`src/rtl/qspi_pkg.sv`:
```
// Shared constants, state encoding and helpers for the QSPI PSRAM target.
package qspi_pkg;

  localparam logic [7:0] CMD_ENTER_QUAD = 8'h35;
  localparam logic [7:0] CMD_QREAD      = 8'hEB;
  localparam logic [7:0] CMD_QWRITE     = 8'h38;

  localparam int ADDR_NIBBLES = 6;
  localparam int CNT_W        = 8;

  typedef enum logic [2:0] {
    ST_CMD,
    ST_ADDR,
    ST_DUMMY,
    ST_RD_DATA,
    ST_WR_DATA,
    ST_IGNORE
  } qspi_state_e;

  // Nibble i of a 16-bit word, nibble 0 being the most significant.
  function automatic logic [3:0] nib_sel(input logic [15:0] w, input logic [1:0] i);
    case (i)
      2'd0:    nib_sel = w[15:12];
      2'd1:    nib_sel = w[11:8];
      2'd2:    nib_sel = w[7:4];
      default: nib_sel = w[3:0];
    endcase
  endfunction

endpackage

```
`src/rtl/qspi_pin_sync.sv`:
```
// 2-FF synchronisers for the QSPI pins plus SCK edge detection in the clk domain.
module qspi_pin_sync (
  input  logic       clk,
  input  logic       reset_n,
  input  logic       i_sck,
  input  logic       i_ncs,
  input  logic [3:0] i_data,
  output logic       o_sck_rise,
  output logic       o_sck_fall,
  output logic       o_ncs,
  output logic [3:0] o_data
);

  logic [1:0] r_sck_s;
  logic [1:0] r_ncs_s;
  logic [3:0] r_dat_s0, r_dat_s1;
  logic       r_sck_q;

  // Synchroniser chains; NCS idles high so it resets to deselected.
  always_ff @(posedge clk or negedge reset_n) begin
    if (!reset_n) begin
      r_sck_s  <= 2'b00;
      r_ncs_s  <= 2'b11;
      r_dat_s0 <= 4'h0;
      r_dat_s1 <= 4'h0;
      r_sck_q  <= 1'b0;
    end else begin
      r_sck_s  <= {r_sck_s[0], i_sck};
      r_ncs_s  <= {r_ncs_s[0], i_ncs};
      r_dat_s0 <= i_data;
      r_dat_s1 <= r_dat_s0;
      r_sck_q  <= r_sck_s[1];
    end
  end

  assign o_sck_rise = r_sck_s[1] & ~r_sck_q;
  assign o_sck_fall = ~r_sck_s[1] & r_sck_q;
  assign o_ncs      = r_ncs_s[1];
  assign o_data     = r_dat_s1;

endmodule

```
`src/rtl/qspi_psram_target.sv`:
```
// Quad-mode PSRAM emulator: decodes 0x35/0xEB/0x38 and drives a word-memory port.
import qspi_pkg::*;

module qspi_psram_target #(
  parameter int ASZ   = 22,
  parameter int DSZ   = 16,
  parameter int DUMMY = 6
) (
  input  logic           clk,
  input  logic           reset_n,
  input  logic           qspi_sck,
  input  logic           qspi_ncs,
  input  logic [3:0]     qspi_data_in,
  output logic [3:0]     qspi_data_out,
  output logic           qspi_data_out_en,
  output logic           quad_mode,
  output logic [ASZ-1:0] mem_addr,
  output logic           mem_wr_en,
  output logic [DSZ-1:0] mem_wr_data,
  output logic           mem_rd_en,
  input  logic [DSZ-1:0] mem_rd_data
);

  localparam logic [CNT_W-1:0] LAST_ADDR = CNT_W'(ADDR_NIBBLES - 1);
  localparam logic [CNT_W-1:0] DUMMY_CNT = CNT_W'(DUMMY);

  logic       w_rise, w_fall, w_ncs;
  logic [3:0] w_io;

  qspi_pin_sync u_sync (
    .clk        (clk),
    .reset_n    (reset_n),
    .i_sck      (qspi_sck),
    .i_ncs      (qspi_ncs),
    .i_data     (qspi_data_in),
    .o_sck_rise (w_rise),
    .o_sck_fall (w_fall),
    .o_ncs      (w_ncs),
    .o_data     (w_io)
  );

  qspi_state_e      r_state, w_state_nxt;
  logic [CNT_W-1:0] r_cnt;
  logic [6:0]       r_shift;
  logic             r_quad, r_is_read, r_rd_cap;
  logic [ASZ-1:0]   r_addr;
  logic [DSZ-1:0]   r_wr_data, r_rd_word, r_out_word;
  logic             r_wr_en, r_rd_en, r_oe;
  logic [3:0]       r_dout;

  logic [7:0]     w_spi_byte, w_quad_byte;
  logic [1:0]     w_nib_idx, w_nib_nxt;
  logic [DSZ-1:0] w_src_word;

  assign w_spi_byte  = {r_shift, w_io[0]};
  assign w_quad_byte = {r_shift[3:0], w_io};
  assign w_nib_idx   = r_cnt[1:0];
  assign w_nib_nxt   = w_nib_idx + 2'd1;
  // Nibble 0 of each word comes from the freshly fetched/prefetched word.
  assign w_src_word  = (w_nib_idx == 2'd0) ? r_rd_word : r_out_word;

  // State register.
  always_ff @(posedge clk or negedge reset_n) begin
    if (!reset_n) r_state <= ST_CMD;
    else          r_state <= w_state_nxt;
  end

  // Next-state decode; deselect overrides any edge seen in the same clk.
  always_comb begin
    w_state_nxt = r_state;
    if (w_ncs) begin
      w_state_nxt = ST_CMD;
    end else begin
      case (r_state)
        ST_CMD: if (w_rise) begin
          if (!r_quad && r_cnt == CNT_W'(7))
            w_state_nxt = ST_IGNORE;
          else if (r_quad && r_cnt == CNT_W'(1))
            w_state_nxt = (w_quad_byte == CMD_QREAD || w_quad_byte == CMD_QWRITE) ? ST_ADDR : ST_IGNORE;
        end
        ST_ADDR:  if (w_rise && r_cnt == LAST_ADDR) w_state_nxt = r_is_read ? ST_DUMMY : ST_WR_DATA;
        ST_DUMMY: if (w_fall && r_cnt == DUMMY_CNT) w_state_nxt = ST_RD_DATA;
        default:  ;
      endcase
    end
  end

  // Shift registers, counters, memory strobes and pad outputs.
  always_ff @(posedge clk or negedge reset_n) begin
    if (!reset_n) begin
      r_cnt      <= '0;
      r_shift    <= '0;
      r_quad     <= 1'b0;
      r_is_read  <= 1'b0;
      r_rd_cap   <= 1'b0;
      r_addr     <= '0;
      r_wr_data  <= '0;
      r_rd_word  <= '0;
      r_out_word <= '0;
      r_wr_en    <= 1'b0;
      r_rd_en    <= 1'b0;
      r_oe       <= 1'b0;
      r_dout     <= 4'h0;
    end else begin
      r_wr_en  <= 1'b0;
      r_rd_en  <= 1'b0;
      // Read data lands one clk after the strobe; drop it if deselected meanwhile.
      r_rd_cap <= r_rd_en & ~w_ncs;
      if (r_rd_cap) r_rd_word <= mem_rd_data;
      // Post-increment after a committed write.
      if (r_wr_en) r_addr <= r_addr + 1'b1;
      if (w_ncs) begin
        r_cnt <= '0;
        r_oe  <= 1'b0;
      end else begin
        case (r_state)
          ST_CMD: if (w_rise) begin
            r_cnt <= r_cnt + 1'b1;
            if (!r_quad) begin
              r_shift <= {r_shift[5:0], w_io[0]};
              if (r_cnt == CNT_W'(7)) begin
                r_cnt <= '0;
                if (w_spi_byte == CMD_ENTER_QUAD) r_quad <= 1'b1;
              end
            end else begin
              r_shift <= {r_shift[2:0], w_io};
              if (r_cnt == CNT_W'(1)) begin
                r_cnt     <= '0;
                r_is_read <= (w_quad_byte == CMD_QREAD);
              end
            end
          end
          ST_ADDR: if (w_rise) begin
            // Shifting straight into the address leaves the low ASZ bits after 6 nibbles.
            r_addr <= {r_addr[ASZ-5:0], w_io};
            r_cnt  <= r_cnt + 1'b1;
            if (r_cnt == LAST_ADDR) begin
              r_cnt   <= '0;
              r_rd_en <= r_is_read;
            end
          end
          ST_DUMMY: begin
            if (w_rise && r_cnt != DUMMY_CNT) r_cnt <= r_cnt + 1'b1;
            if (w_fall && r_cnt == DUMMY_CNT) begin
              r_oe       <= 1'b1;
              r_dout     <= r_rd_word[15:12];
              r_out_word <= r_rd_word;
              r_cnt      <= CNT_W'(1);
            end
          end
          ST_RD_DATA: if (w_fall) begin
            r_dout <= nib_sel(w_src_word, w_nib_idx);
            r_cnt  <= CNT_W'(w_nib_nxt);
            if (w_nib_idx == 2'd0) r_out_word <= r_rd_word;
            // Prefetch the next word while nibbles 1..3 go out.
            if (w_nib_idx == 2'd1) begin
              r_addr  <= r_addr + 1'b1;
              r_rd_en <= 1'b1;
            end
          end
          ST_WR_DATA: if (w_rise) begin
            r_wr_data <= {r_wr_data[11:0], w_io};
            if (r_cnt == CNT_W'(3)) begin
              r_cnt   <= '0;
              r_wr_en <= 1'b1;
            end else begin
              r_cnt <= r_cnt + 1'b1;
            end
          end
          default: ;
        endcase
      end
    end
  end

  assign qspi_data_out    = r_dout;
  assign qspi_data_out_en = r_oe;
  assign quad_mode        = r_quad;
  assign mem_addr         = r_addr;
  assign mem_wr_en        = r_wr_en;
  assign mem_wr_data      = r_wr_data;
  assign mem_rd_en        = r_rd_en;

endmodule

```
`config.mk`:
```
export PLATFORM = asap7
export DESIGN_NAME = qspi_psram_target
export DESIGN_NICKNAME = d
export VERILOG_FILES = /design/src/rtl/qspi_pkg.sv /design/src/rtl/qspi_pin_sync.sv /design/src/rtl/qspi_psram_target.sv
export SDC_FILE = /design/constraint.sdc
export NUM_CORES = 1
export LEC_CHECK = 0
export ABC_AREA = 0
export BUFFER_PORTS_ARGS = -buffer_cell BUFx4_ASAP7_75t_R
export CAP_MARGIN = 20
export CORE_MARGIN = 1.2
export CORE_UTILIZATION = 30
export CORNER = TC
export CTS_BUF_LIST = BUFx4_ASAP7_75t_R BUFx8_ASAP7_75t_R BUFx16f_ASAP7_75t_R
export DETAILED_ROUTE_END_ITERATION = 8
export GPL_ROUTABILITY_DRIVEN = 0
export PLACE_DENSITY_LB_ADDON = 0.05
export SLEW_MARGIN = 10
export SYNTH_ARGS = -nofsm -noshare
export SYNTH_HDL_FRONTEND = slang
export SYNTH_SLANG_ARGS = --single-unit
```
`constraint.sdc`:
```
# times in ps, capacitances in fF
create_clock -name clk -period 660 [get_ports clk]
set_input_delay 0 -clock clk [delete_from_list [all_inputs] [get_ports clk]]
set_output_delay 0 -clock clk [all_outputs]
set_load 2 [all_outputs]
```
==> flow_summary.ini, run 1 <==
[status]
status = finished, final reports clean

[sta]
worst_pin_slew_ps = 198.0
slew_headroom_pct = 38.11
skew_ps = 7.414
setup_violations = 0
slew_violations = 0
timing.hold.ws_ps = 12.26
rsz0062_at_grt = no
fin_ws_ps = 227.1
setup_tns_ps = 0
hold_violations = 0
fin_crit_ps = 432.9
period_share_pct = 65.59
fmax_ghz = 2.310

[clock_tree]
path_clk_slew_ps = 38
root_buffer = BUFx4
clock-sinks = 107
clkLatencyLatePin_ps = 71
cts-htree-levels = 3
cts_max_path_buffers = 2
cts_buffers = 9
cts_tree = done

[yosys]
synth_fa_ha_area_share_pct = 0
postSynthCellCount = 628
postSynth.asyncResetShare_pct = 100.0
yosysWarnings = 1
synth_xor_area_share_pct = 2.379
syn_avg_cell_area_um2 = 0.1405
yosysUniqueCellTypes = 33
ys_ff_latch = 107
ys_seq_area_share_pct = 45.97
synth_comb_area_leader = compound AO/OA/AOI/OAI gates
yosys.area_share.simple_pct = 21.50
synth_compound_area_share_pct = 22.87
syn_area_um2 = 88.24
ys.flop_type = DFFASRHQNx1

[final_layout]
mostFrequentLayoutCells = DFFASRHQNx1 (107), TIEHIx1 (107), BUFx2 (99), INVx1 (80), BUFx4 (78)
antenna_cells = 0
syn2layout_area_growth_pct = 24.70
final_net_count = 903
drive_above_1_share_pct = 33.71
postLayoutCellArea_um2 = 110.0

[route]
route.final.wire_length_mm = 2.108
routed_via_density = 6.850
dr.pass1.iters = 4
drtIter0Drc = 170
drc_errors = 0
vias = 6905
post_drt_wl_per_cell_um = 2.091
ant_nets = 0

[power_and_ir_drop]
power_uw = 458.1
peakVddDrop_uv = 1297
p_leak_uw = 0.08698
powerDensity_mw_per_mm2 = 4163

[placed_design]
post_dp_cell_area_um2 = 101.0
pre_cts_ws_ps = 242.6
dpl.hpwl_mm = 1.430
numPortBuffers = 69

[setup_path]
crit_start = r_state[2]
reg2reg_to = r_out_word[11]
slowest_delay_ps = 103
r2r_cells = 5
reg2reg_from = r_state[2]
critPathSlowestCell = DFFASRHQNx1
crit_buf_inv = 1
cp_data_arrival_time_ps = 485
endpoint = r_out_word[11]
path_max_fanout = 13
cp-end-kind = flip-flop
cp.depth = 5
required_ps = 712
cpLargestDelayFamily = simple AND/OR/NAND/NOR gates
worstPathCellList = INVx1, OR3x1, AO21x1, NAND2x1, OA21x2
worst-setup-path-type = reg2reg
r2r_slack_ps = 227
crit_path_start_kind = flip-flop

[global_routing]
m2_usage_pct = 15.64
grt.m3_usage_pct = 13.84
grt_pass1_vias = 6275
grt.busiest_layer = M2
use_m4_pct = 1.679
grt_usage_pct = 6.716
grt_max_degree = 65
globalRouteOverflowTotal = 0
grt_pass1_wl_mm = 3.336

[floorplanning]
ios = 70
coreArea_um2 = 285.7
die_h_um = 19.55
rows = 62
initial_core_util_pct = 30.89
die_area_um2 = 382.2
die_w_um = 19.55

[run]
maxCapViolations = 0

[worst_hold_path]
hold_class = in2reg
==> per-stage QoR <==
step,utilization (%),std cells
after global routing,38.52,1008
after global placement,35.36,892
after floorplan,-,734
after CTS,38.50,1007
after detailed placement,35.36,892
final,38.52,1008
==> cell families after synthesis <==
kind of cell	Yosys count
and+or+nand+nor	208
xor gates and xnor gates	13
other	1
buffers and inverters	119
DFF	107
AOI/OAI and AO/OA	180
==> how the worst min path moves through the flow <==
stage          cells past startpoint                  to       startpoint
3_5_place_dp                       1   u_sync.r_sck_s[0]         qspi_sck
5_1_grt                            6   u_sync.r_ncs_s[0]         qspi_ncs
4_1_cts                            5  u_sync.r_dat_s0[0]  qspi_data_in[0]
6_report                           7       r_rd_word[14]  mem_rd_data[14]
2_1_floorplan                      0   u_sync.r_ncs_s[0]          reset_n
3_3_place_gp                       1   u_sync.r_ncs_s[0]         qspi_ncs
==> power breakdown <==
part	switching, uW	total [uW]	internal (uW)
combinational	68.6	152	83.1
clock	73.9	106	31.6
sequential	26.6	201	174
total	169	458	289
==> routing by layer <==
| layer | wire (um) | part of all wire (%) | vias up |
|---|---|---|---|
| M2 | 864 | 41 | 3939 |
| M4 | 143 | 6.8 | 47 |
| M3 | 1053 | 50 | 336 |
| M6 | 0 | 0 | 0 |
| M7 | 0 | 0 | - |
| M1 | - | - | 2583 |
| M5 | 46 | 2.2 | 0 |
==> cell type report <==
type                            instances  area [um^2]
Tap cell                              124        3.616
Sequential cell                       107        40.56
Timing Repair Buffer                  173        14.78
Tie cell                              107        4.680
Fill cell                            1446        175.6
Multi-Input combinational cell        401        41.25
Inverter                               80        3.499
Clock inverter                          7       0.7290
Clock buffer                            9       0.9185
==> Yosys cell counts, drive strengths merged, types with 9 or more instances <==
cell / n / share of area (%)
AOI21: 21 / 2.8
AND3: 26 / 2.6
DFFASRHQN: 107 / 46
AND4: 9 / 1.0
BUF: 39 / 3.3
NAND2: 68 / 6.7
OR2: 18 / 1.8
AND2: 24 / 2.4
AO32: 34 / 4.5
AO21: 34 / 3.4
OR3: 28 / 2.8
OR4: 15 / 1.7
OA211: 10 / 1.3
OA21: 36 / 4.2
INV: 80 / 4.0
OAI21: 27 / 3.6
XNOR2: 11 / 2.0
==> tightest hold or removal path: stages <==
cell,delay [ps]
BUFx2,15
BUFx4,24
BUFx2,18
NAND2x1,8
BUFx2,17
OAI21x1,7
BUFx2,17
==> registers in the layout, indices dropped and copies added, names as in the netlist, 3 cells and up <==
signal and cells:
r_out_word 12, u_sync.o_data 4, r_cnt 8, u_sync.r_dat_s0 4, mem_addr 22, r_rd_word 16, r_state 3, r_shift 7
mem_wr_data 16, qspi_data_out 4
==> timing repair <==
action | 4_1_cts | 5_1_grt
hold buffers | 99 | 1
hold endpoints to repair | 86 | 1
setup buffers | 0 | 0
(Power assumes the default switching activity.)
==> run 2, diff against run 1 <==
clock period = 360 ps   (was 660 ps; I/O delays follow)
==> run 2 against run 1 <==
Effect of this change: cell count rose by 3.2%; core utilization rose by 1.2 points; clock-buffer cell count rose by 1; global-route usage fell by 0.056 points; worst setup slack got worse by 200 ps; fmax rose by 29%; register-to-register slack got worse by 200 ps; clock skew fell by 1.6 ps; combinational power rose by 100%; flip-flop and latch count did not move; critical path depth rose by 1; largest cell class unchanged.
==> flow_summary.ini, run 2 (same netlist as run 1, synthesis figures left out) <==
[sta]
setup_tns_ps = 0
period_share_pct = 92.90
slew_headroom_pct = 27.15
timing.hold.ws_ps = 2.523
worst_pin_slew_ps = 233.1
hold_violations = 0
fmax_ghz = 2.990
slew_violations = 0
rsz0062_at_grt = no
fin_crit_ps = 334.4
skew_ps = 5.829
setup_violations = 0

[placed_design]
numPortBuffers = 69
dpl.hpwl_mm = 1.490

[power_and_ir_drop]
p_leak_uw = 0.09347
powerDensity_mw_per_mm2 = 7556
peakVddDrop_uv = 2175

[status]
status = finished, final reports clean

[final_layout]
syn2layout_area_growth_pct = 28.55
fin_util_pct = 39.71
final_net_count = 936
drive_above_1_share_pct = 36.03
fillers = 1470
mostFrequentLayoutCells = DFFASRHQNx1 (107), TIEHIx1 (107), BUFx2 (96), INVx1 (80), BUFx4 (78)
antenna_cells = 0
largest_reg_flops = 22

[route]
drc_errors = 0
routed_via_density = 6.679
post_drt_wl_per_cell_um = 2.008
route.final.wire_length_mm = 2.088
vias = 6946
dr.pass1.iters = 4
wl_m3_mm = 1.068
wl_m2_um = 874
ant_nets = 0
wl_m4_um = 95
drtIter0Drc = 148

[global_routing]
grt_pass1_vias = 6543
grt_pass1_wl_mm = 3.336
grt_usage_pct = 6.661
globalRouteOverflowTotal = 0
grt_max_degree = 46

[floorplanning]
die_w_um = 19.55
die_h_um = 19.55
initial_core_util_pct = 30.89
die_area_um2 = 382.2
rows = 62
ios = 70
coreArea_um2 = 285.7

[clock_tree]
clkLatencyLatePin_ps = 68
cts_buffers = 9
cts_max_path_buffers = 2
root_buffer = BUFx4
clock-sinks = 107
cts-htree-levels = 3
cts-resized-gates = 0
cts_tree = done
path_clk_slew_ps = 33

[setup_path]
reg2reg_from = r_cnt[7]
cp-end-kind = flip-flop
reg2reg_to = r_cnt[2]
r2r_cells = 6
path_max_fanout = 6
cp_data_arrival_time_ps = 385
crit_path_start_kind = flip-flop
worst-setup-path-type = reg2reg
r2r_slack_ps = 26
required_ps = 410

[run]
maxCapViolations = 0

[worst_hold_path]
hold_class = in2async
run 2: changes by cell type in the layout (fill, tap and decap cells not counted), sizes merged:
| cell | change |
|---|---|
| BUF | +34 |
| INV | -4 |
| CKINVDC | +2 |
run 2: where the power goes:
| part | internal (uW) | switching [uW] |
|---|---|---|
| Combinational | 165 | 142 |
| Sequential | 319 | 35.5 |
| Clock | 65.2 | 130 |
| Total | 550 | 307 |
run 2: critical path, stage by stage, from the launching register on:
cell and delay (ps):
DFFASRHQNx1 75, AND5x1 49, AND4x1 56, AOI211x1 36, NAND3x1 36, OA21x2 38, AND3x1 27
run 2: through the flow:
| stage | instance area [um^2] | power, uW | worst slack [ps] | instances |
|---|---|---|---|---|
| floorplan | 92.87 | 556.4 | 27.01 | 734 |
| global placement | 104.3 | 660.1 | 34.32 | 929 |
| detailed placement | 104.3 | 661.3 | 27.78 | 929 |
| CTS | 113.3 | 865.3 | 23.05 | 1038 |
| global route | 113.4 | 892.6 | 11.31 | 1040 |
| finish | 113.4 | 857.1 | 25.57 | 1040 |
run 2: cell type report:
| type | count | area, um^2 | share of cell area [%] |
|---|---|---|---|
| clock buffer | 10 | 1.094 | 0.9640 |
| inverter | 80 | 3.499 | 3.085 |
| timing repair buffer | 206 | 17.74 | 15.64 |
| tie | 107 | 4.680 | 4.126 |
| tap | 124 | 3.616 | 3.188 |
| sequential | 107 | 40.56 | 35.76 |
| multi-input combinational | 401 | 41.25 | 36.36 |
| clock inverter | 5 | 0.9914 | 0.8740 |
run 2: worst max path at each step:
stage | to | from
5_1_grt | r_cnt[2] | r_cnt[7]
3_3_place_gp | r_cnt[4] | r_cnt[7]
4_1_cts | r_cnt[3] | r_cnt[7]
2_1_floorplan | r_cnt[7] | r_cnt[7]
6_report | r_cnt[2] | r_cnt[7]
3_5_place_dp | r_cnt[4] | r_cnt[7]
run 2: timing repair:
item	CTS	global route
setup buffers	0	0
endpoints found under the hold margin	67	2
hold buffers	94	2
endpoints found under the setup margin	0	0
run 2: layer usage:
layer	GRT usage, %	share of wire [%]
M2	15.35	42
M3	13.94	51
M4	1.578	4.5
M5	1.412	2.4
M6	0	0
M7	0	0
==> run 3, diff against run 2 <==
CORE_UTILIZATION = 54   (was 30)
==> run 3 against run 2 <==
Effect of this change: sequential power about the same; critical endpoint is now r_cnt[5]; cell count fell by 3.9%; worst hold slack improved by 1.4 ps; die area down 40%; combinational power is essentially flat; via count increased by 2.1%; global-route usage increased by 3.6 points; clock skew shrank 0.64 ps; register-to-register slack lost 6 ps; sequential share of layout area rose by 0.66 points.
==> flow_summary.ini, run 3 (same netlist as run 1, synthesis figures left out) <==
[sta]
fmax_ghz = 2.937
setup_violations = 0
fin_crit_ps = 340.5
hold_violations = 0
setup_tns_ps = 0
slew_violations = 0
slew_headroom_pct = 55.11
skew_ps = 5.185
worst_pin_slew_ps = 143.6
period_share_pct = 94.58
rsz0062_at_grt = no
fin_ws_ps = 19.51

[status]
status = finished, final reports clean

[clock_tree]
cts_hold_buf = 85
cts_max_path_buffers = 2
cts_setup_buffers = 0
root_buffer = BUFx4
cts-htree-levels = 3
clkLatencyLatePin_ps = 67
path_clk_slew_ps = 29
clock-sinks = 107
cts_tree = done
cts_buffers = 9

[setup_path]
critPathSlowestCell = DFFASRHQNx1
worst-setup-path-type = reg2reg
slowest_delay_ps = 70
cp-end-kind = flip-flop
path_max_fanout = 6
worstPathCellList = AND5x1, AND4x1, AOI211x1, NAND3x1, OA21x2, AND3x1
required_ps = 410
crit_path_start_kind = flip-flop
cp_data_arrival_time_ps = 391

[power_and_ir_drop]
powerDensity_mw_per_mm2 = 7611
peakVddDrop_uv = 3064
switchingPower_uw = 292.1
p_int_uw = 555.6
p_leak_uw = 0.09186
power_frac_comb_pct = 35.9
swShare_pct = 34.45
clkPwrFrac_pct = 22.2
sequentialPowerShare_pct = 41.9

[route]
wl_m3_mm = 1.013
post_drt_wl_per_cell_um = 1.931
drc_errors = 0
routed_via_density = 7.100
vias = 7093
wl_m2_um = 666
route.final.wire_length_mm = 1.929
dr.pass1.iters = 4
ant_nets = 0
wl_m4_um = 187
drtIter0Drc = 292

[floorplanning]
initial_core_util_pct = 55.99
coreArea_um2 = 157.6
die_h_um = 15.18
die_w_um = 15.18
die_area_um2 = 230.5
rows = 46
ios = 70

[global_routing]
grt_usage_pct = 10.28
grt_pass1_vias = 6618
grt_pass1_wl_mm = 3.115
globalRouteOverflowTotal = 0
grt_max_degree = 71

[final_layout]
drive_above_1_share_pct = 35.39
final_net_count = 926
mostFrequentLayoutCells = DFFASRHQNx1 (107), TIEHIx1 (107), BUFx2 (89), INVx1 (80), BUFx4 (79)
syn2layout_area_growth_pct = 26.24
largest_reg_flops = 22
antenna_cells = 0

[placed_design]
dpl.hpwl_mm = 1.338
numPortBuffers = 69
pre_cts_ws_ps = 25.59

[run]
maxCapViolations = 0

[worst_hold_path]
hold_class = in2reg
## run 3: cell count changes in the layout (fill, tap and decap cells not counted)
cell / change
BUFx3: -4
INVx4: +2
INVx2: +2
INVx6: -1
INVx5: -1
CKINVDCx6p67: -2
BUFx4: +1
INVx3: -1
BUFx8: +2
BUFx2: -7
## run 3: cell type report
| cell class | count | area [um^2] |
|---|---|---|
| Clock buffer | 12 | 1.371 |
| Clock inverter | 4 | 0.2916 |
| Fill cell | 842 | 46.22 |
| Inverter | 80 | 3.499 |
| Multi-Input combinational cell | 401 | 41.25 |
| Sequential cell | 107 | 40.56 |
| Tap cell | 92 | 2.683 |
| Tie cell | 107 | 4.680 |
| Timing Repair Buffer | 196 | 17.06 |
## run 3: routing by layer
| layer | vias to the layer above | GRT usage, % |
|---|---|---|
| M5 | 2 | 3.080 |
| M7 | - | 0 |
| M2 | 3912 | 22.47 |
| M6 | 2 | 0 |
| M1 | 2629 | - |
| M3 | 481 | 22.25 |
| M4 | 67 | 2.011 |
## run 3: power by group through the flow
| stage | Sequential [uW] | Clock [uW] | Combinational [uW] |
|---|---|---|---|
| 3_5_place_dp | 364 | 0 | 291 |
| 3_3_place_gp | 363 | 0 | 288 |
| 2_1_floorplan | 362 | 0 | 195 |
| 6_report | 355 | 188 | 304 |
| 4_1_cts | 355 | 190 | 303 |
| 5_1_grt | 359 | 200 | 319 |
## run 3: final timing paths
| path | startpoint | endpoint | slack (ps) | cells past startpoint |
|---|---|---|---|---|
| setup / recovery | r_cnt[4] | r_cnt[5] | 20 | 6 |
| hold / removal | mem_rd_data[5] | r_rd_word[5] | 4 | 6 |
| setup reg to reg | r_cnt[4] | r_cnt[5] | 20 | 6 |
| hold reg to reg | u_sync.r_sck_s[0] | u_sync.r_sck_s[1] | 44 | 1 |
| max in group asynchronous | reset_n | r_rd_word[9] | 283 | 6 |
| min in group asynchronous | reset_n | u_sync.r_ncs_s[0] | 16 | 6 |
## run 3: stage by stage
step | hold WS (ps) | util [%] | power (uW) | instances | cell area, um^2
floorplan | -26.67 | - | 556.4 | 734 | 92.87
global placement | 12.50 | 65.39 | 650.8 | 893 | 103.1
detailed placement | 12.56 | 65.39 | 654.7 | 893 | 103.1
CTS | 0.2204 | 70.44 | 848.2 | 994 | 111.0
global route | 0.1453 | 70.68 | 877.7 | 999 | 111.4
finish | 3.904 | 70.68 | 847.8 | 999 | 111.4
## run 3: critical path: cells and delay by family (launching register included)
family / cells / cell delay, ps
DFF: 1 / 70
and+or+nand+nor: 4 / 177
AOI/OAI and AO/OA: 2 / 75
